`config.mk`:
```
export PLATFORM = asap7
export DESIGN_NAME = hdmi_i2c_cfg
export DESIGN_NICKNAME = d
export VERILOG_FILES = /design/src/rtl/hdmi_i2c_cfg.sv
export SDC_FILE = /design/constraint.sdc
export NUM_CORES = 1
export LEC_CHECK = 0
export ABC_AREA = 1
export BUFFER_PORTS_ARGS = -buffer_cell BUFx2_ASAP7_75t_R
export CAP_MARGIN = 30
export CORE_ASPECT_RATIO = 2
export CORE_MARGIN = 2
export CORE_UTILIZATION = 35
export CORNER = BC
export DETAILED_ROUTE_END_ITERATION = 10
export GPL_TIMING_DRIVEN = 0
export SETUP_SLACK_MARGIN = 10.0
export SKIP_CTS_REPAIR_TIMING = 1
export SLEW_MARGIN = 10
export SYNTH_ARGS = -nofsm -noshare
export SYNTH_HDL_FRONTEND = slang
export SYNTH_SLANG_ARGS = --single-unit
```
`constraint.sdc`:
```
# times in ps, capacitances in fF
create_clock -name sys0_clk -period 210 [get_ports sys0_clk]
set_input_delay 0 -clock sys0_clk [delete_from_list [all_inputs] [get_ports sys0_clk]]
set_output_delay 0 -clock sys0_clk [all_outputs]
set_load 10 [all_outputs]
```
`src/rtl/hdmi_i2c_cfg.sv`:
```
// hdmi_i2c_cfg: selects the HDMI channel on the KC705 I2C switch, then writes an
// externally supplied register table to the ADV7511 over I2C.
module hdmi_i2c_cfg #(
    parameter int          CLK_HZ   = 200000000,
    parameter int          I2C_HZ   = 100000,
    parameter logic [6:0]  MUX_ADDR = 7'h74,
    parameter logic [7:0]  MUX_CHAN = 8'h20,
    parameter logic [6:0]  DEV_ADDR = 7'h39,
    parameter logic [7:0]  NUM_REGS = 8'd40
) (
    input  logic        sys0_clk,
    input  logic        sys0_rstn,
    input  logic        start,
    output logic [7:0]  tbl_addr,
    input  logic [15:0] tbl_data,
    output logic        i2c_scl_o,
    output logic        i2c_sda_oe,
    input  logic        i2c_sda_i,
    output logic        busy,
    output logic        done,
    output logic        nack_err,
    output logic [7:0]  err_idx
);
    localparam int QDIV = CLK_HZ / (4 * I2C_HZ);
    localparam int QW   = $clog2(QDIV);

    typedef enum logic [2:0] {S_IDLE, S_PRESTOP, S_START, S_BYTE, S_ACK, S_STOP, S_GAP, S_DONE} state_t;

    state_t        state, state_n;
    logic [QW-1:0] qcnt;
    logic [1:0]    q;
    logic [2:0]    bitn;
    logic [1:0]    bidx;
    logic [7:0]    txn;
    logic [15:0]   data_q;
    logic          tick, pend, last_byte, accept;
    logic [7:0]    cur_byte;

    assign tick      = qcnt == QW'(QDIV - 1);
    assign pend      = tick && q == 2'd3;
    assign accept    = state == S_IDLE && start;
    assign busy      = state != S_IDLE && state != S_DONE;
    assign tbl_addr  = txn;
    // Transaction 0 is the two-byte switch write; table entries use three bytes.
    assign last_byte = bidx == (txn == 8'd0 ? 2'd1 : 2'd2);
    assign cur_byte  = bidx == 2'd0 ? {(txn == 8'd0 ? MUX_ADDR : DEV_ADDR), 1'b0} :
                       bidx == 2'd1 ? (txn == 8'd0 ? MUX_CHAN : data_q[15:8]) : data_q[7:0];

    always_ff @(posedge sys0_clk) begin
        if (!sys0_rstn) begin
            state    <= S_IDLE;
            qcnt     <= '0;
            q        <= '0;
            bitn     <= '0;
            bidx     <= '0;
            txn      <= '0;
            data_q   <= '0;
            done     <= 1'b0;
            nack_err <= 1'b0;
            err_idx  <= '0;
        end else begin
            state <= state_n;
            qcnt  <= (busy && !tick) ? qcnt + 1'b1 : '0;
            if (busy && tick) q <= q + 2'd1;
            if (state == S_BYTE && pend) bitn <= bitn + 3'd1;
            if (state == S_START && pend) bidx <= 2'd0;
            if (state == S_ACK && pend) bidx <= bidx + 2'd1;
            if (state == S_GAP && pend) begin
                txn    <= txn + 8'd1;
                data_q <= tbl_data;
            end
            if (state == S_STOP && state_n == S_DONE) done <= 1'b1;
            if (state == S_ACK && tick && q == 2'd2 && i2c_sda_i) begin
                nack_err <= 1'b1;
                err_idx  <= txn;
            end
            if (accept) begin
                txn      <= '0;
                done     <= 1'b0;
                nack_err <= 1'b0;
                err_idx  <= '0;
            end
        end
    end

    always_comb begin
        state_n = state;
        case (state)
            S_IDLE:    if (start) state_n = S_PRESTOP;
            S_PRESTOP: if (pend) state_n = S_START;
            S_START:   if (pend) state_n = S_BYTE;
            S_BYTE:    if (pend && bitn == 3'd7) state_n = S_ACK;
            S_ACK:     if (pend) state_n = (nack_err || last_byte) ? S_STOP : S_BYTE;
            S_STOP:    if (pend) state_n = (nack_err || txn == NUM_REGS) ? S_DONE : S_GAP;
            S_GAP:     if (pend) state_n = S_START;
            default:   state_n = S_IDLE;
        endcase
    end

    always_comb begin
        i2c_scl_o  = 1'b1;
        i2c_sda_oe = 1'b0;
        case (state)
            S_PRESTOP, S_STOP: begin
                i2c_scl_o  = q != 2'd0;
                i2c_sda_oe = q < 2'd2;
            end
            S_START: begin
                i2c_scl_o  = q != 2'd3;
                i2c_sda_oe = q[1];
            end
            S_BYTE: begin
                i2c_scl_o  = q[0] ^ q[1];
                i2c_sda_oe = ~cur_byte[3'd7 - bitn];
            end
            S_ACK:   i2c_scl_o = q[0] ^ q[1];
            default: ;
        endcase
    end
endmodule

```
Word level (Yosys, flattened, before mapping)
Index checks and enable logic that the tools add are counted.
{"block": "totals", "register_bits": 53, "input_bits": 20}
{"block": "op_classes", "n_addsub": 6, "order_cmp": 2, "eq_ne": 16, "mux": 20, "n_bitwise": 3, "n_reduce_logical": 28}
{"cell": "$mux W8", "count": 3}
{"cell": "$mux W3", "count": 7}
{"cell": "$pmux W3 S6", "count": 1}
{"cell": "$eq A3 B3 Y1 const B", "count": 5}
{"cell": "$logic_and A1 B1 Y1", "count": 14}
{"cell": "$add A9 B1 Y9 const B", "count": 1}
{"cell": "$eq A9 B9 Y1 const B", "count": 1}
{"cell": "$add A8 B1 Y8 const B", "count": 1}
{"cell": "$eq A8 B6 Y1 const B", "count": 1}
{"cell": "$logic_not A8 Y1", "count": 1}
{"cell": "$reduce_or A2 Y1", "count": 4}
{"cell": "$mux W7", "count": 1}
{"cell": "$eq A3 B2 Y1 const B", "count": 2}
{"cell": "$mux W2", "count": 3}
{"cell": "$pmux W1 S3", "count": 2}
{"cell": "$add A2 B1 Y2 const B", "count": 2}
{"cell": "$eq A2 B2 Y1 const B", "count": 2}
{"cell": "$lt A3 B4 Y1 const B", "count": 1}
{"cell": "$reduce_bool A2 Y1", "count": 2}
{"cell": "$add A3 B1 Y3 const B", "count": 1}
{"cell": "$bmux W1 S3", "count": 1}
{"cell": "$eq A3 B1 Y1 const B", "count": 1}
{"cell": "$logic_not A3 Y1", "count": 1}
{"cell": "$ne A3 B3 Y1 const B", "count": 1}
{"cell": "other kinds (13)", "count": 16}

Depth between registers and ports, before layout
Gate-level depths: netlist of run 1.
{"block": "depth", "ltp_word": 9, "ltp_mapped": 10, "depth_no_buf": 9}

Least setup slack after synthesis of run 1
Ideal clock, no wire load.
{"block": "synth_path", "kind": "flip-flop to flip-flop", "from": "register qcnt[0]", "to": "register data_q[13]", "setup_time_ps": 15.1, "arrival_ps": 193.7, "slack_ps": 1.2, "path_stages_with_launch": 10, "path_buffers": 1, "cell_sequence": "DFFHQNx1 > NOR2x2 > NAND2x2 > NOR3x2 > NAND2x2 > NOR2x2 > INVx4 > BUFx12f > OA21x2 > OA21x2"}
{"block": "synth_via", "elab_chain_cells": 3}
{"element": "from (decl)", "line_no": "30", "text": "logic [QW-1:0] qcnt;"}
{"element": "from (signal assigned)", "line_no": "63", "text": "qcnt <= (busy && !tick) ? qcnt + 1'b1 : '0;"}
{"element": "$eq A9 B9 Y1", "line_no": "39", "text": "assign tick = qcnt == QW'(QDIV - 1);"}
{"element": "$logic_and A1 B1 Y1", "line_no": "40", "text": "assign pend = tick && q == 2'd3;"}
{"element": "$logic_and A1 B1 Y1", "line_no": "68", "text": "if (state == S_GAP && pend) begin"}
{"element": "to (signal assigned)", "line_no": "70", "text": "data_q <= tbl_data;"}
{"element": "to (decl)", "line_no": "35", "text": "logic [15:0] data_q;"}
No other way between the ends.
A chain may end at the register's enable or synchronous reset.

Worst setup path after layout of run 1
{"block": "layout_path", "from": "register txn[0], in the netlist tbl_addr[0]", "to": "output port i2c_sda_oe"}
{"block": "layout_via", "elab_chain_cells": 8, "word_cells_on_any_way": 9, "cone_classes": "7 x mux; 1 x bitwise; 1 x reduce/logical"}
{"element": "from (decl)", "line_no": "34", "text": "logic [7:0] txn;"}
{"element": "from (signal assigned)", "line_no": "69", "text": "txn <= txn + 8'd1;"}
{"element": "$logic_not A8 Y1 (*)", "line_no": "46, 47"}
{"element": "$mux W8 (2 in series)", "line_no": "47", "text": "bidx == 2'd1 ? (txn == 8'd0 ? MUX_CHAN : data_q[15:8]) : data_q[7:0];"}
{"element": "$mux W8 (*)", "line_no": "46", "text": "assign cur_byte = bidx == 2'd0 ? {(txn == 8'd0 ? MUX_ADDR : DEV_ADDR), 1'b0} :"}
{"element": "$bmux W1 S3 (*)", "line_no": "114", "text": "i2c_sda_oe = ~cur_byte[3'd7 - bitn];"}
{"element": "$mux W1 (implied by the code) (*)", "line_no": "114"}
{"element": "$not A1 Y1 (*)", "line_no": "114"}
{"element": "$pmux W1 S3 (*)", "line_no": "103", "text": "case (state)"}
{"element": "to (decl)", "line_no": "17", "text": "output logic i2c_sda_oe,"}
Every way passes the cells marked *; elsewhere a longest branch is shown, timed or not. The select of a mux whose other input is x is not followed.

==> results of run 1 <==
critical path, stage by stage, from the launching register on:
cell and delay [ps]:
DFFHQNx1 41, BUFx6f 16, NAND2x2 9, NOR2x2 11
NAND2x2 18, NAND2x2 15, OAI22x1 12, AOI21x1 12
OAI21x1 11, OAI21x1 12, BUFx6f 17
logic make-up (layout without fill, tap and decap cells):
family	after synthesis	count (layout)	share of synthesized area
xor+xnor	4	4	0.0144
compound gates	119	119	0.294
buf+inv	72	212	0.0894
simple gates	116	116	0.256
flops	53	53	0.346
placed cells by master (no fill, tap or decap), types with 3 or more instances in the layout:
cell,Yosys,final
OAI21x1,27,27
XOR2x2,3,3
NOR2x1,33,29
BUFx2,10,91
AND3x1,10,8
AND4x1,4,4
BUFx4,0,5
OA21x2,22,22
BUFx6f,1,11
DFFHQNx1,53,50
AND2x2,17,15
INVx1,53,43
INVx4,1,3
BUFx3,1,44
NOR2x2,3,7
NOR3x1,4,4
BUFx12f,1,3
INVx2,3,10
AO21x1,19,19
NAND2x1,31,22
DFFHQNx2,0,3
NAND2x2,6,15
AOI21x1,46,46
per-stage QoR:
stage                     instance area (um^2)  worst slack (ps)  hold slack, ps  total power (uW)  std cells
after floorplan                           44.7              1.39            2.90               433        364
after global placement                    50.9             -13.9            16.3               449        519
after detailed placement                  50.9             -13.5            16.5               449        519
after CTS                                 51.6             -57.2           -33.3               632        527
after global routing                      61.4             -23.1            1.27               670        620
final                                     61.4             -12.2           0.388               654        620
sequential cells by signal, summed over array words and instances, names as in the netlist:
| signal | count |
|---|---|
| bidx | 2 |
| bitn | 3 |
| data_q | 16 |
| done | 1 |
| err_idx | 8 |
| nack_err | 1 |
| q | 2 |
| qcnt | 9 |
| state | 3 |
| tbl_addr | 8 |
layout make-up:
| class | instances | area [um^2] |
|---|---|---|
| Fill cell | 697 | 62.1 |
| Buffer | 14 | 1.87 |
| Multi-Input combinational cell | 239 | 26.2 |
| Tap cell | 116 | 3.38 |
| Inverter | 58 | 2.87 |
| Clock buffer | 8 | 0.729 |
| Timing Repair Buffer | 132 | 10.8 |
| Sequential cell | 53 | 15.5 |
Yosys cell counts (2+ instances only):
master     n
DFFHQNx1  53
INVx1     53
AOI21x1   46
NOR2x1    33
NAND2x1   31
OAI21x1   27
OA21x2    22
AO21x1    19
AND2x2    17
AND3x1    10
BUFx2     10
NAND2x2    6
AND4x1     4
NOR3x1     4
INVx2      3
NOR2x2     3
XOR2x2     3
NAND3x1    2
OAI22x1    2
OR4x1      2
report_power, final:
part           internal (uW)  total (uW)  switching, uW
Sequential               379         381           2.15
Combinational           38.5        76.6           38.1
Clock                   75.9         197            121
final timing paths:
path              slack, ps          to
hold / removal          0.4     bidx[1]
setup reg to reg          7  data_q[13]
hold reg to reg          36   data_q[2]
setup / recovery        -12  i2c_sda_oe
per-layer routing:
| metal | vias up | wire length (um) | GRT usage |
|---|---|---|---|
| M1 | 1453 | - | - |
| M2 | 1802 | 309 | 0.0770 |
| M5 | 0 | 35 | 0.0188 |
| M7 | - | 0 | 0 |
| M3 | 78 | 589 | 0.112 |
| M6 | 0 | 0 | 0 |
| M4 | 27 | 36 | 0.0104 |
==> impl_metrics.py, run 1 <==
metrics = {
    "outcome": {
        "outcome": "finished with violations",
        "violations": "setup timing",
    },
    "timing": {
        "setup_viol": 2,
        "max_slew_margin": 0.832,
        "fin_crit_ps": 222,
        "fin_skew_ps": 3.88,
        "max_freq_mhz": 4500,
        "finalWorstSetupSlack_ps": -12.2,
        "fin_crit_sh": 1.06,
        "tightest_slew_ps": 53.6,
        "grt_setup_unrepaired": "yes",
        "hold_viol": 0,
        "slew_violations": 0,
        "tns_ps": -12.3,
    },
    "logic_synthesis": {
        "netlist_area_um2": 44.7,
        "syn_nets": 384,
        "syn_area_per_cell_um2": 0.123,
        "ys_async_sr_fraction": 0,
        "yosysWarningCount": 1,
        "synthTopCellsByArea": "DFFHQNx1 35%, AOI21x1 12%, OAI21x1 7.0%",
        "ys_types": 34,
        "yosysSeqAreaShare": 0.346,
        "ys_ff_latch": 53,
        "synth_ff_type": "DFFHQNx1",
        "synth_top_area_frac": 0.346,
        "synth.largest_area_cell": "DFFHQNx1",
        "syn_inst": 364,
    },
    "grt": {
        "grt_max_degree": 15,
        "grt_pass1_wl_um": 1450,
        "grt_pass1_vias": 2987,
        "overflow": 0,
        "globalRouteTotalUtil": 0.0459,
    },
    "die": {
        "die_w_um": 12.0,
        "initial_core_util": 0.362,
        "std_cell_rows": 58,
        "core_um2": 123,
        "fp.dieH_um": 20.0,
        "num_io_pins": 41,
        "die_area_um2": 239,
    },
    "clocking": {
        "path_clk_slew_ps": 21,
        "clock_latency_ps": 45,
        "cts_made_buffers": 5,
        "clockRootBuffer": "BUFx4",
        "cts_buffer_depth": 2,
        "htree_levels": 2,
        "cts_tree": "built",
        "cts_sinks": 53,
    },
    "routing": {
        "routed_wirelength_um": 970,
        "ant_nets": 0,
        "vias_per_cell": 5.42,
        "drtIter0Drc": 51,
        "vias": 3360,
        "drc": 0,
        "first_pass_iters": 2,
        "wire_per_inst_um": 1.56,
    },
    "setup_path": {
        "critPathKind": "reg -> out",
        "cp-end-kind": "output pin",
        "r2r_start": "qcnt[0]",
        "critical_path.startpoint": "tbl_addr[0]",
        "crit_path_start_kind": "flip-flop",
        "required_ps": 210,
        "cp_max_fo": 8,
        "worstPathArrival_ps": 222,
        "r2r_cells": 9,
    },
    "final_layout": {
        "n_antenna_cell": 0,
        "area_growth_pct": 37.4,
        "finish.utilization": 0.497,
        "num-nets-final": 523,
        "drive_above_1_share": 0.480,
    },
    "power_and_ir_drop": {
        "powerDensity_nw_per_um2": 10700,
        "p_leak_uw": 0.0440,
        "vdd_ir_drop_max_mv": 4.70,
    },
    "flow_run": {
        "drv_cap": 0,
    },
    "placement": {
        "place_congestion": 0.546,
        "dp_hpwl_um": 753,
        "port-buffer-count": 39,
    },
    "worst_hold_path": {
        "worstHoldPathCells": 4,
        "min_from": "sys0_rstn",
        "worstHoldPathType": "in -> reg",
    },
}
Note: power is estimated with default switching activity, not from simulation.
==> run 2: changes to the inputs <==
Settings changed: RECOVER_POWER set to 25.
Clock period 210 ps to 190 ps, I/O delays scaled along.
==> run 2 against run 1 <==
Effect of this change:
- the run still ends with setup timing unresolved
- flip-flop and latch count is the same
- via count grew 2.8%
- sequential share of layout area shrank 1.0 points
- sequential power grew 11%
- clock-buffer cell count shrank 3
- combinational power grew 23%
- global-route usage grew 0.071 points
- die area is the same
- register-to-register slack lost 32 ps
- worst setup slack lost 31 ps
- utilization grew 2.1 points
- critical path type unchanged
==> impl_metrics.py, run 2 (synthesis gave the netlist of run 1 again) <==
metrics = {
    "clocking": {
        "cts_sinks": 53,
        "cts_made_buffers": 5,
        "clock_latency_ps": 46,
        "cts_buffer_depth": 2,
        "htree_levels": 2,
        "path_clk_slew_ps": 25,
        "cts_tree": "built",
        "clockRootBuffer": "BUFx4",
    },
    "routing": {
        "vias_per_cell": 5.42,
        "ant_nets": 0,
        "first_pass_iters": 4,
        "drc": 0,
        "routed_wirelength_um": 1040,
        "wire_per_inst_um": 1.63,
        "drtIter0Drc": 82,
        "vias": 3453,
    },
    "timing": {
        "hold_viol": 0,
        "fin_crit_sh": 1.23,
        "fin_crit_ps": 233,
        "slew_violations": 0,
        "tightest_slew_ps": 54.8,
        "setup_viol": 41,
        "fin_skew_ps": 3.82,
        "grt_setup_unrepaired": "yes",
        "max_freq_mhz": 4290,
        "max_slew_margin": 0.829,
        "finalWorstSetupSlack_ps": -43.0,
    },
    "outcome": {
        "violations": "setup timing",
        "outcome": "finished with violations",
    },
    "final_layout": {
        "drive_above_1_share": 0.518,
        "n_antenna_cell": 0,
        "final_cell_mix": "89 x BUFx2, 51 x BUFx3, 48 x DFFHQNx1",
        "finish.utilization": 0.519,
        "final_area_um2": 64.0,
        "top_register": "data_q",
        "largest_reg_flops": 16,
        "instances_no_fill": 637,
        "final_common_cell": "BUFx2",
        "reg_top3": "data_q x16, qcnt x9",
        "area_growth_pct": 43.3,
        "num-nets-final": 540,
    },
    "die": {
        "fp.dieH_um": 20.0,
        "die_area_um2": 239,
        "num_io_pins": 41,
        "die_w_um": 12.0,
        "core_um2": 123,
        "initial_core_util": 0.362,
        "std_cell_rows": 58,
    },
    "grt": {
        "gr-usage-m4": 0.0115,
        "grt_max_degree": 19,
        "busiest_layer": "M3",
        "globalRouteTotalUtil": 0.0466,
        "overflow": 0,
        "m3_usage": 0.120,
        "m2_usage": 0.0720,
        "grt_pass1_vias": 3076,
        "grt_pass1_wl_um": 1470,
    },
    "setup_path": {
        "critPathKind": "reg -> out",
        "critPathSlowestCell": "DFFHQNx2",
        "required_ps": 190,
        "max_stage_delay_ps": 49,
        "cp-end-kind": "output pin",
        "worstPathArrival_ps": 233,
        "cp_common_cell": "NAND2x1",
        "crit_chain": "NAND2x1, NOR2x1, AND2x4, NAND2x2, NAND2x1, NAND2x1, NAND2x1, AOI21x1, OAI21x1, BUFx6f",
        "cp_max_fo": 4,
        "r2r_slack_ps": -25,
        "crit_path_start_kind": "flip-flop",
    },
    "flow_run": {
        "drv_cap": 0,
    },
    "power_and_ir_drop": {
        "total_power_uw": 754,
        "powerDensity_nw_per_um2": 11800,
        "p_leak_uw": 0.0480,
        "vdd_ir_drop_max_mv": 5.08,
    },
    "placement": {
        "dp_cells": 519,
        "place_ws_ps": -35.1,
        "place_congestion": 0.541,
        "place_area_um2": 51.5,
        "port-buffer-count": 39,
        "dp_hpwl_um": 777,
    },
    "worst_hold_path": {
        "worstHoldPathType": "in -> reg",
    },
}
## run 2: cell types whose count changed in the layout (fill, tap and decap cells not counted), sizes merged
cell,delta
BUF,+13
NAND2,+1
INV,+3
## run 2: layer usage
layer	share of wire	wire length, um
M2	0.30	308
M3	0.64	658
M4	0.034	35
M5	0.033	34
M6	0	0
M7	0	0
## run 2: final timing paths
| kind | cells past startpoint | startpoint | to |
|---|---|---|---|
| min reg2reg | 1 | data_q[5] | data_q[5] |
| max reg2reg | 9 | qcnt[0] | data_q[13] |
| min | 6 | tbl_data[6] | data_q[6] |
| max | 10 | tbl_addr[2] | i2c_sda_oe |
## run 2: critical path, delay by kind of cell (launching register included)
family                 cells  cell delay [ps]
AND/OR/NAND/NOR            7               95
flip-flops                 1               49
AO/OA/AOI/OAI              2               21
buffers and inverters      1               17
## run 2: stage by stage
| stage | hold WS [ps] | TNS [ps] |
|---|---|---|
| floorplan | 2.90 | -224 |
| global placement | 16.2 | -691 |
| detailed placement | 16.6 | -724 |
| CTS | -35.0 | -805 |
| global route | 0.377 | -736 |
| finish | 0.734 | -447 |
## run 2: area by class of cell
class | instances | area [um^2]
Fill cell | 695 | 59.4
Inverter | 58 | 3.06
Buffer | 14 | 1.88
Clock inverter | 3 | 0.321
Timing Repair Buffer | 148 | 12.9
Clock buffer | 5 | 0.510
Sequential cell | 53 | 15.5
Tap cell | 116 | 3.38
Multi-Input combinational cell | 240 | 26.5
## run 2: power breakdown
part,internal [uW],total (uW),switching [uW]
Clock,78.4,239,160
Combinational,49.8,94.1,44.3
Sequential,419,422,2.67
